===== src/rtl/adsr_envelope.sv =====
// Monophonic ADSR envelope generator with last-note priority.
// Consumes single-cycle note_on/note_off pulses and advances the envelope
// on a free-running prescaled tick. Every output comes from a flop.
module adsr_envelope #(
  parameter int ENV_W    = 16,
  parameter int TICK_DIV = 1024
) (
  input  logic             clk,
  input  logic             rst_n,
  input  logic             note_on,
  input  logic             note_off,
  input  logic [6:0]       note_in,
  input  logic [ENV_W-1:0] attack_rate,
  input  logic [ENV_W-1:0] decay_rate,
  input  logic [ENV_W-1:0] sustain_level,
  input  logic [ENV_W-1:0] release_rate,
  output logic [ENV_W-1:0] env_out,
  output logic             gate,
  output logic [6:0]       held_note,
  output logic             env_active,
  output logic [2:0]       state_out
);

  localparam int               CNT_W     = $clog2(TICK_DIV);
  localparam logic [CNT_W-1:0] TICK_LAST = CNT_W'(TICK_DIV - 1);
  localparam logic [ENV_W-1:0] ENV_MAX   = '1;

  typedef enum logic [2:0] {
    IDLE    = 3'd0,
    ATTACK  = 3'd1,
    DECAY   = 3'd2,
    SUSTAIN = 3'd3,
    RELEASE = 3'd4
  } state_t;

  state_t           state, state_nxt;
  logic [CNT_W-1:0] cnt;
  logic             tick;
  logic [ENV_W-1:0] env_nxt;
  logic             gate_nxt;
  logic [6:0]       held_nxt;
  logic [ENV_W:0]   step;

  // Rising step clamped at full scale; MSB flags that the ceiling was hit.
  // A zero rate means "jump straight to the ceiling".
  function automatic logic [ENV_W:0] sat_rise(input logic [ENV_W-1:0] level,
                                               input logic [ENV_W-1:0] rate);
    logic [ENV_W:0] sum;
    sum = {1'b0, level} + {1'b0, rate};
    if (rate == '0 || sum >= {1'b0, ENV_MAX}) return {1'b1, ENV_MAX};
    return {1'b0, sum[ENV_W-1:0]};
  endfunction

  // Falling step clamped at a floor; MSB flags that the floor was reached.
  // The compare is done one bit wider so floor + rate cannot wrap.
  function automatic logic [ENV_W:0] sat_fall(input logic [ENV_W-1:0] level,
                                               input logic [ENV_W-1:0] rate,
                                               input logic [ENV_W-1:0] floor);
    logic [ENV_W:0] limit;
    limit = {1'b0, floor} + {1'b0, rate};
    if (rate == '0 || {1'b0, level} <= limit) return {1'b1, floor};
    return {1'b0, level - rate};
  endfunction

  assign tick      = (cnt == TICK_LAST);
  assign state_out = state;

  // Free-running prescaler; note events never disturb its phase.
  always_ff @(posedge clk or negedge rst_n) begin
    if (!rst_n)    cnt <= '0;
    else if (tick) cnt <= '0;
    else           cnt <= cnt + 1'b1;
  end

  // State and all output registers.
  always_ff @(posedge clk or negedge rst_n) begin
    if (!rst_n) begin
      state      <= IDLE;
      env_out    <= '0;
      gate       <= 1'b0;
      held_note  <= '0;
      env_active <= 1'b0;
    end else begin
      state      <= state_nxt;
      env_out    <= env_nxt;
      gate       <= gate_nxt;
      held_note  <= held_nxt;
      env_active <= (state_nxt != IDLE);
    end
  end

  // Next-state and envelope arithmetic. A note event takes priority over
  // the tick, so a retrigger never also applies a step to the old state.
  always_comb begin
    state_nxt = state;
    env_nxt   = env_out;
    gate_nxt  = gate;
    held_nxt  = held_note;
    step      = '0;
    if (note_on) begin
      // Legato retrigger: level is kept, attack resumes from it.
      held_nxt  = note_in;
      gate_nxt  = 1'b1;
      state_nxt = ATTACK;
    end else if (note_off && gate && (note_in == held_note) &&
                 (state == ATTACK || state == DECAY || state == SUSTAIN)) begin
      gate_nxt  = 1'b0;
      state_nxt = RELEASE;
    end else begin
      case (state)
        ATTACK: if (tick) begin
          step    = sat_rise(env_out, attack_rate);
          env_nxt = step[ENV_W-1:0];
          if (step[ENV_W]) state_nxt = DECAY;
        end
        DECAY: if (tick) begin
          step    = sat_fall(env_out, decay_rate, sustain_level);
          env_nxt = step[ENV_W-1:0];
          if (step[ENV_W]) state_nxt = SUSTAIN;
        end
        // Sustain tracks live level edits every cycle, not just on tick.
        SUSTAIN: env_nxt = sustain_level;
        RELEASE: if (tick) begin
          step    = sat_fall(env_out, release_rate, '0);
          env_nxt = step[ENV_W-1:0];
          if (step[ENV_W]) state_nxt = IDLE;
        end
        default: begin
          env_nxt   = '0;
          state_nxt = IDLE;
        end
      endcase
    end
  end

endmodule


===== config.mk =====
export PLATFORM = ihp-sg13g2
export DESIGN_NAME = adsr_envelope
export DESIGN_NICKNAME = d
export VERILOG_FILES = /design/src/rtl/adsr_envelope.sv
export SDC_FILE = /design/constraint.sdc
export NUM_CORES = 1
export LEC_CHECK = 0
export BUFFER_PORTS_ARGS = -buffer_cell sg13g2_buf_2
export CAP_MARGIN = 40
export CORE_ASPECT_RATIO = 0.75
export CORE_UTILIZATION = 55
export CTS_CLUSTER_SIZE = 6
export DETAILED_ROUTE_END_ITERATION = 8
export PLACE_DENSITY_LB_ADDON = 0.05
export SLEW_MARGIN = 15
export SYNTH_ARGS = -nofsm -noshare
export SYNTH_HDL_FRONTEND = slang
export SYNTH_SLANG_ARGS = --single-unit
export TNS_END_PERCENT = 10

===== constraint.sdc =====
create_clock -name clk -period 3.2 [get_ports clk]
set_input_delay 0.64 -clock clk [delete_from_list [all_inputs] [get_ports clk]]
set_output_delay 0.64 -clock clk [all_outputs]
set_load 0.1 [all_outputs]

==> results of run 1 <==
synthesized netlist by cell type (all sizes together) (27+ instances only):
library cell / number
nand3: 44
a221oi: 30
xnor2: 81
nor2: 94
nand2b: 29
nor4: 28
mux2: 28
nor2b: 33
a21o: 33
buf: 96
inv: 42
nand2: 85
a21oi: 80
a22oi: 34
nor3: 30
or2: 27
o21ai: 81
dfrbpq: 38
xor2: 35
final cells by class:
type | instances | area, sq um
multi-input combinational | 867 | 9100
clock inverter | 2 | 10.9
inverter | 42 | 230
timing repair buffer | 180 | 1530
clock buffer | 9 | 212
sequential | 38 | 1860
fill | 1287 | 8310
cell usage in the layout, fill, tap and decap left out, drive strengths merged, types with 29 or more instances in the layout:
master	count
nand2b	29
nand3	44
a21o	33
a221oi	30
nor2	94
xor2	35
a22oi	34
xnor2	81
inv	44
o21ai	81
nor2b	33
dfrbpq	38
nand2	85
buf	189
a21oi	80
nor3	30
per-layer routing:
| layer | vias to the layer above | part of all wire, % | track usage [%] |
|---|---|---|---|
| Metal2 | 3505 | 45 | 27.3 |
| Metal5 | - | 0.012 | 0 |
| Metal4 | 2 | 3.2 | 0.0672 |
| Metal3 | 195 | 52 | 23.8 |
| Metal1 | 3852 | - | - |
timing repair:
item,CTS,global route
resized for setup,0,1
setup buffers,0,4
setup endpoints to repair,0,18
registers in the layout, indices dropped and copies added, names as in the netlist:
name / cells
env_out: 16
cnt: 10
held_note: 7
env_active: 1
gate: 1
state_out: 3
worst max-delay path by stage:
| stage | from | to | cells past startpoint |
|---|---|---|---|
| 6_report | attack_rate[0] | env_out[9] | 16 |
| 2_1_floorplan | sustain_level[0] | env_out[14] | 16 |
| 3_3_place_gp | attack_rate[0] | env_out[7] | 15 |
| 4_1_cts | attack_rate[0] | env_out[9] | 15 |
| 5_1_grt | sustain_level[1] | env_active | 19 |
| 3_5_place_dp | attack_rate[0] | env_out[6] | 15 |
power groups by stage:
stage / combinational, uW / clock (uW) / sequential [uW]
global route: 2280 / 376 / 832
global placement: 2040 / 0 / 826
finish: 2110 / 356 / 823
detailed placement: 2050 / 0 / 823
floorplan: 1380 / 0 / 1050
CTS: 2060 / 356 / 819
logic make-up (layout without fill, tap and decap cells):
logic type	after synthesis	count (layout)
AND/OR/NAND/NOR	465	465
AO/OA/AOI/OAI	258	258
buffers and inverters	138	233
XOR/XNOR	116	116
flip-flops	38	38
multiplexers	28	28
stage by stage:
step           TNS [ns]  worst slack [ns]  std cells
4_1_cts               0            0.0915       1134
5_1_grt               0            0.0153       1138
6_report              0             0.156       1138
2_1_floorplan         0             0.398       1043
3_3_place_gp     -0.648           -0.0909       1123
3_5_place_dp     -0.508           -0.0826       1123
==> flow_summary_export.csv, run 1 <==
group,metric,value,unit
logic_synthesis,ys_ff_latch,38,
timing,setup_viol,0,
setup_path,r2r_cells,16,
clocking,cts.htree.levels,3,
grt,grt_pass1_wl,50100,microns
layout,design_area,12900,sq um
layout,nNetsFinal,1213,
clocking,cts.sink_count,38,
logic_synthesis,synth_comb_area_leader,"simple AND/OR/NAND/NOR gates",
power_and_ir_drop,power,3290,uW
worst_hold_path,hold_start,"cnt[2]",
die,die_h,163,microns
grt,grt_usage,12.7,%
setup_path,crit_path_start_kind,"primary input",
timing,timing.final.crit_share,95.1,%
die,die-area,33600,sq um
clocking,clockBufferDepth,2,
timing,holdWs,0.278,ns
logic_synthesis,synth_top_area_cell,"dfrbpq_1",
clocking,cts_tree,"built",
clocking,clk_pin_slew,0.03,ns
timing,worstMarginPinSlew,0.595,ns
setup_path,r2r_start,"env_out[0]",
detailed_routing,dr_wl_metal3,16600,microns
power_and_ir_drop,switching_share,48.1,%
layout,drive_gt1_share,11.2,%
detailed_routing,dr.pass1.iters,5,
placement,io_buffers,102,
clocking,numCtsBuffers,9,
logic_synthesis,synth_xor_area_share,14.0,%
detailed_routing,vias_per_cell,6.64,
logic_synthesis,synth_simple_gate_area_share,35.0,%
grt,antenna_found_initial,0,
setup_path,cp_cell_sequence,"buf_2, a21oi_1, o21ai_1, a221oi_1, buf_8, o21ai_1, nand3_1, o21ai_1, nand2_1, mux2_1, a221oi_1, a21oi_2, o21ai_1, buf_1, nor2_1, a22oi_1",
grt,grt_overflow_total,0,
logic_synthesis,yosysWarnings,1,
placement,detailed_place.area,12700,sq um
setup_path,cpMostUsedCell,"o21ai_1",
grt,first_global_vias,7665,
logic_synthesis,syn_area_per_cell,11.5,sq um
layout,antenna_cells,0,
power_and_ir_drop,pwr-share-comb,64.1,%
die,taps,0,
logic_synthesis,synth_compound_area_share,22.3,%
worst_hold_path,worstHoldPathCells,1,
detailed_routing,drt-initial-drc-count,422,
power_and_ir_drop,vdd_drop_max,4150,uV
logic_synthesis,mappedNetlistArea,12000,sq um
detailed_routing,wire_per_inst,28.2,microns
die,top_level_ports,103,
power_and_ir_drop,power_frac_seq,25.0,%
detailed_routing,vias,7554,
detailed_routing,metal2_length,14500,microns
detailed_routing,postRouteAntennaNets,0,
setup_path,worst-path-buf-inv,3,
setup_path,rrSetupSlack,0.35,ns
flow_run,cap_violations,0,
setup_path,cp_max_fo,6,
power_and_ir_drop,p_sw,1580,uW
setup_path,crit_required,3.24,ns
logic_synthesis,syn_inst,1043,
logic_synthesis,ys.flop_type,"dfrbpq_1",
setup_path,rr_endpoint,"env_out[9]",
timing,drv_fanout,0,
setup_path,crit_family,"compound AO/OA/AOI/OAI gates",
grt,grt_max_degree,9,
detailed_routing,drt_wl_total,32100,microns
logic_synthesis,ys_types,34,
die,initial_core_util,56.6,%
die,fp.coreArea,21300,sq um
layout,areaGrowthSynthToFinish,7.55,%
die,rows,33,
logic_synthesis,synth.top_cells.by_area,"dfrbpq_1 (15%), xnor2_1 (9.8%), o21ai_1 (6.1%)",
power_and_ir_drop,power.leakage,0.564,uW
timing,fmax,328,MHz
clocking,ctsHoldBuffers,0,
detailed_routing,drc,0,
timing,finalHoldViolCount,0,
timing,min_period,3.04,ns
die,die_x,206,microns
power_and_ir_drop,p_int,1710,uW
setup_path,slowest_delay,0.30,ns
worst_hold_path,hold_class,"flip-flop to flip-flop",
power_and_ir_drop,power_density,254,nW/um^2
setup_path,path_class,"primary input to flip-flop",
placement,gp_congestion,0.560,
layout,fin_util,60.9,%
run_status,status,"complete, no violations",
timing,maxSlewHeadroom,76.3,%
setup_path,crit_arrival,3.09,ns
setup_path,endpoint_kind,"flip-flop",
timing,rsz0062_at_grt,"false",
timing,slew_violations,0,
worst_hold_path,min_to,"cnt[2]",
clocking,clkLatencyLatePin,0.17,ns
setup_path,critPathSlowestCell,"nand3_1",
logic_synthesis,synth_top_area_share,15.5,%
timing,clock_skew,0.00313,ns
logic_synthesis,synth_mux_area_share,4.22,%
clocking,cts-root-buf,"buf_8",
detailed_routing,metal4_length,1020,microns
logic_synthesis,syn-num-nets,1118,
logic_synthesis,seq_area_frac_synth,15.5,%
power_and_ir_drop,pwr-share-clk,10.8,%
placement,hpwl,26700,microns
No activity file was read; power rests on OpenSTA's default activity.
==> inputs of run 2 (changes only) <==
Settings changed: CTS_BUF_LIST from default to sg13g2_buf_2.
==> flow_summary_export.csv, run 2 (synthesis gave the netlist of run 1 again) <==
group,metric,value,unit
placement,hpwl,26700,microns
grt,grt_pass1_wl,50200,microns
timing,worstMarginPinSlew,0.623,ns
layout,largest_register,"env_out",
setup_path,slowest_delay,0.30,ns
layout,register_area,1860,sq um
detailed_routing,dr.pass1.iters,5,
layout,mostFrequentLayoutCell,"buf_2",
layout,drive_gt1_share,10.9,%
timing,maxSlewHeadroom,75.1,%
grt,grt_max_degree,9,
clocking,post_cts_resized,0,
die,fp.coreArea,21300,sq um
run_status,status,"complete, no violations",
clocking,cts-root-buf,"buf_2",
power_and_ir_drop,power.leakage,0.568,uW
timing,fmax,333,MHz
setup_path,endpoint_kind,"flip-flop",
power_and_ir_drop,power_density,242,nW/um^2
grt,first_global_vias,7683,
placement,io_buffers,102,
grt,grt_usage,12.8,%
detailed_routing,drt-initial-drc-count,485,
clocking,cts_tree,"built",
layout,largest_register_ffs,16,
detailed_routing,drc,0,
clocking,clockBufferDepth,2,
timing,setup_ws,0.194,ns
clocking,clk_pin_slew,0.06,ns
worst_hold_path,worstHoldPathCells,1,
layout,fin_util,60.1,%
layout,final_cell_mix,"buf_2 (113), nor2_1 (92), nand2_1 (84)",
power_and_ir_drop,vdd_drop_max,4130,uV
layout,reg_top3,"env_out (16), cnt (10), held_note (7)",
placement,detailed_place.area,12700,sq um
placement,gp_congestion,0.560,
die,die-area,33600,sq um
setup_path,cp_max_fo,6,
die,initial_core_util,56.6,%
clocking,cts.sink_count,38,
timing,min_period,3.01,ns
timing,drv_fanout,0,
clocking,numCtsBuffers,9,
timing,setup_viol,0,
worst_hold_path,hold_class,"flip-flop to flip-flop",
setup_path,path_class,"primary input to flip-flop",
timing,finalHoldViolCount,0,
grt,antenna_found_initial,0,
timing,clock_skew,0.0235,ns
setup_path,cp_cell_sequence,"buf_2, a21oi_1, o21ai_1, a221oi_1, buf_8, o21ai_1, nand3_1, o21ai_1, nand2_1, mux2_1, a221oi_1, a21oi_1, o21ai_1, buf_1, nor2_1, a22oi_1",
clocking,cts.htree.levels,3,
grt,grt_overflow_total,0,
setup_path,crit_path_start_kind,"primary input",
setup_path,crit_arrival,3.15,ns
clocking,ctsHoldBuffers,0,
setup_path,crit_required,3.34,ns
die,taps,0,
setup_path,critPathSlowestCell,"nand3_1",
flow_run,cap_violations,0,
layout,antenna_cells,0,
die,top_level_ports,103,
layout,fill_cells,1303,
placement,dpl_worst_slack,-0.0826,ns
detailed_routing,postRouteAntennaNets,0,
die,rows,33,
timing,slew_violations,0,
layout,multi_input_area,9090,sq um
layout,nNetsFinal,1210,
setup_path,r2r_cells,16,
detailed_routing,drt_wl_total,32100,microns
timing,rsz0062_at_grt,"false",
detailed_routing,wire_per_inst,28.3,microns
die,die_x,206,microns
layout,areaGrowthSynthToFinish,6.20,%
layout,design_area,12800,sq um
clocking,cts_setup_buffers,0,
detailed_routing,vias_per_cell,6.62,
timing,timing.final.crit_share,93.9,%
die,die_h,163,microns
detailed_routing,vias,7509,
clocking,clkLatencyLatePin,0.28,ns
setup_path,cpMostUsedCell,"o21ai_1",
## run 2: cell count changes in the layout (fill, tap and decap cells not counted)
cell	delta
a21oi_1	+1
buf_8	-9
a21oi_2	-1
buf_2	+6
## run 2: worst paths after layout
check	start	to	slack, ns
setup / recovery	attack_rate[0]	env_out[6]	0.19
hold / removal	cnt[2]	cnt[2]	0.29
setup reg to reg	env_out[0]	env_out[6]	0.29
hold reg to reg	cnt[2]	cnt[2]	0.29
max in group asynchronous	rst_n	env_out[10]	2.27
min in group asynchronous	rst_n	cnt[6]	0.75
## run 2: report_power, final
group / internal [uW] / switching [uW]
logic: 764 / 1330
registers: 725 / 91.0
clock network: 57.6 / 127
## run 2: routing by layer
metal	track usage, %	routed length [microns]	vias to the layer above
Metal5	0.0524	98	-
Metal4	0.107	1280	11
Metal3	23.9	16400	221
Metal2	27.4	14400	3433
Metal1	-	-	3844
## run 2: layout make-up
cell class	count	share of cell area, %
repair buffers	177	11.8
flip-flops and latches	38	14.6
inverters	42	1.80
multi-input cells	867	71.1
clock buffers	9	0.639
clock inverters	2	0.0852
## run 2: critical path: cells and delay by family
| kind | cells | cell delay [ns] |
|---|---|---|
| muxes | 1 | 0.16 |
| buffers and inverters | 3 | 0.44 |
| and+or+nand+nor | 3 | 0.50 |
| AOI/OAI and AO/OA | 9 | 1.40 |
## run 2: through the flow
| stage | std cells | hold WS, ns | total power, uW | setup TNS [ns] |
|---|---|---|---|---|
| after global routing | 1135 | 0.307 | 3300 | 0 |
| after CTS | 1134 | 0.290 | 3060 | 0 |
| final | 1135 | 0.286 | 3100 | 0 |
| after detailed placement | 1123 | 0.273 | 2880 | -0.508 |
| after floorplan | 1043 | 0.259 | 2430 | 0 |
| after global placement | 1123 | 0.270 | 2870 | -0.648 |
==> inputs of run 3 (changes only) <==
Settings changed: CORE_UTILIZATION 55 to 45.
==> flow_summary_export.csv, run 3 (synthesis gave the netlist of run 1 again) <==
group,metric,value,unit
run_status,status,"complete, no violations",
flow_run,cap_violations,0,
placement,dpl_worst_slack,-0.00168,ns
clocking,clockBufferDepth,2,
clocking,cts.htree.levels,3,
power_and_ir_drop,vdd_drop_max,7450,uV
layout,largest_register_ffs,16,
layout,largest_register,"env_out",
power_and_ir_drop,power.leakage,0.876,uW
setup_path,crit_required,3.35,ns
setup_path,cp_max_fo,5,
clocking,clkLatencyLatePin,0.27,ns
die,rows,37,
worst_hold_path,min_to,"cnt[2]",
timing,slew_violations,0,
timing,worstMarginPinSlew,0.441,ns
clocking,clk_pin_slew,0.07,ns
layout,areaGrowthSynthToFinish,6.47,%
grt,grt_pass1_wl,51500,microns
detailed_routing,vias_per_cell,6.53,
die,top_level_ports,103,
timing,min_period,2.91,ns
setup_path,r2r_start,"env_out[0]",
die,fp.coreArea,26300,sq um
die,die_x,224,microns
setup_path,endpoint_kind,"flip-flop",
clocking,post_cts_resized,0,
placement,detailed_place.area,12700,sq um
clocking,numCtsBuffers,9,
clocking,cts-root-buf,"buf_2",
placement,io_buffers,102,
detailed_routing,dr.pass1.iters,4,
worst_hold_path,worstHoldPathCells,1,
grt,first_global_vias,7609,
grt,grt_overflow_total,0,
layout,reg_top3,"env_out (16), cnt (10), held_note (7)",
die,taps,0,
grt,grt_usage,11.1,%
timing,fmax,344,MHz
detailed_routing,drt_wl_total,33400,microns
setup_path,slowest_delay,0.26,ns
setup_path,crit_path_start_kind,"primary input",
placement,gp_congestion,0.513,
grt,grt_max_degree,9,
placement,hpwl,28000,microns
setup_path,rrSetupSlack,0.48,ns
power_and_ir_drop,power_density,244,nW/um^2
grt,antenna_found_initial,0,
clocking,cts.sink_count,38,
layout,drive_gt1_share,11.0,%
setup_path,cp_cell_sequence,"buf_2, a21o_1, a221oi_1, o21ai_1, a221oi_1, or3_1, o21ai_1, xnor2_1, a221oi_1, and4_1, a221oi_1, a21oi_2, buf_2, mux2_1, a221oi_1, a21oi_1",
clocking,ctsHoldBuffers,0,
clocking,cts_setup_buffers,0,
layout,design_area,12800,sq um
detailed_routing,vias,7427,
timing,finalHoldViolCount,0,
setup_path,cpMostUsedCell,"a221oi_1",
setup_path,critPathSlowestCell,"a221oi_1",
timing,timing.final.crit_share,90.8,%
timing,maxSlewHeadroom,82.4,%
setup_path,path_class,"primary input to flip-flop",
die,die_h,177,microns
setup_path,crit_arrival,3.06,ns
timing,setup_ws,0.293,ns
detailed_routing,postRouteAntennaNets,0,
worst_hold_path,hold_class,"flip-flop to flip-flop",
timing,clock_skew,0.0123,ns
clocking,cts_tree,"built",
timing,setup_viol,0,
worst_hold_path,hold_start,"cnt[2]",
layout,mostFrequentLayoutCell,"buf_2",
timing,drv_fanout,0,
die,initial_core_util,45.7,%
layout,final_cell_mix,"buf_2 (114), nor2_1 (92), nand2_1 (84)",
timing,rsz0062_at_grt,"false",
detailed_routing,drc,0,
layout,antenna_cells,0,
detailed_routing,wire_per_inst,29.3,microns
layout,nNetsFinal,1213,
detailed_routing,drt-initial-drc-count,388,
setup_path,r2r_cells,15,
setup_path,rr_endpoint,"env_out[9]",
die,die-area,39500,sq um
==> run 3: critical path, delay by kind of cell <==
| family | cells | cell delay (ns) |
|---|---|---|
| muxes | 1 | 0.17 |
| and+or+nand+nor | 2 | 0.33 |
| AOI/OAI and AO/OA | 10 | 1.54 |
| buffers and inverters | 2 | 0.22 |
| xor gates and xnor gates | 1 | 0.14 |
==> run 3: per-stage QoR <==
| stage | hold slack (ns) | setup TNS [ns] | total power, uW | instances | utilization [%] |
|---|---|---|---|---|---|
| floorplan | 0.259 | 0 | 2430 | 1043 | - |
| global placement | 0.271 | 0 | 2920 | 1125 | 48.3 |
| detailed placement | 0.275 | -0.00168 | 2910 | 1125 | 48.3 |
| CTS | 0.295 | 0 | 3100 | 1136 | 48.6 |
| global route | 0.306 | 0 | 3350 | 1138 | 48.7 |
| finish | 0.289 | 0 | 3120 | 1138 | 48.7 |
==> run 3: report_power, final <==
group | internal [uW] | total [uW] | switching, uW
sequential | 725 | 809 | 83.8
combinational | 774 | 2130 | 1360
clock | 57.6 | 182 | 124
total | 1560 | 3120 | 1560
==> run 3: cell type report <==
class                   count  area, sq um
flip-flops and latches     38         1860
clock buffers               9         81.6
multi-input cells         867         9090
repair buffers            180         1540
fillers                  1705        13500
inverters                  42          230
clock inverters             2         10.9
==> run 3: how the worst max path moves through the flow <==
stage          cells after the start          end             start
4_1_cts                           15  env_out[11]    attack_rate[5]
2_1_floorplan                     16  env_out[14]  sustain_level[0]
3_5_place_dp                      15  env_out[11]    attack_rate[5]
6_report                          16  env_out[14]  sustain_level[0]
5_1_grt                           16   env_active  sustain_level[0]
3_3_place_gp                      15   env_active    attack_rate[5]
==> run 3: routing by layer <==
layer / track usage, % / routed length (microns) / up-vias
Metal4: 0 / 773 / 0
Metal1: - / - / 3851
Metal2: 24.1 / 15300 / 3448
Metal5: 0 / 0 / -
Metal3: 20.7 / 17300 / 128
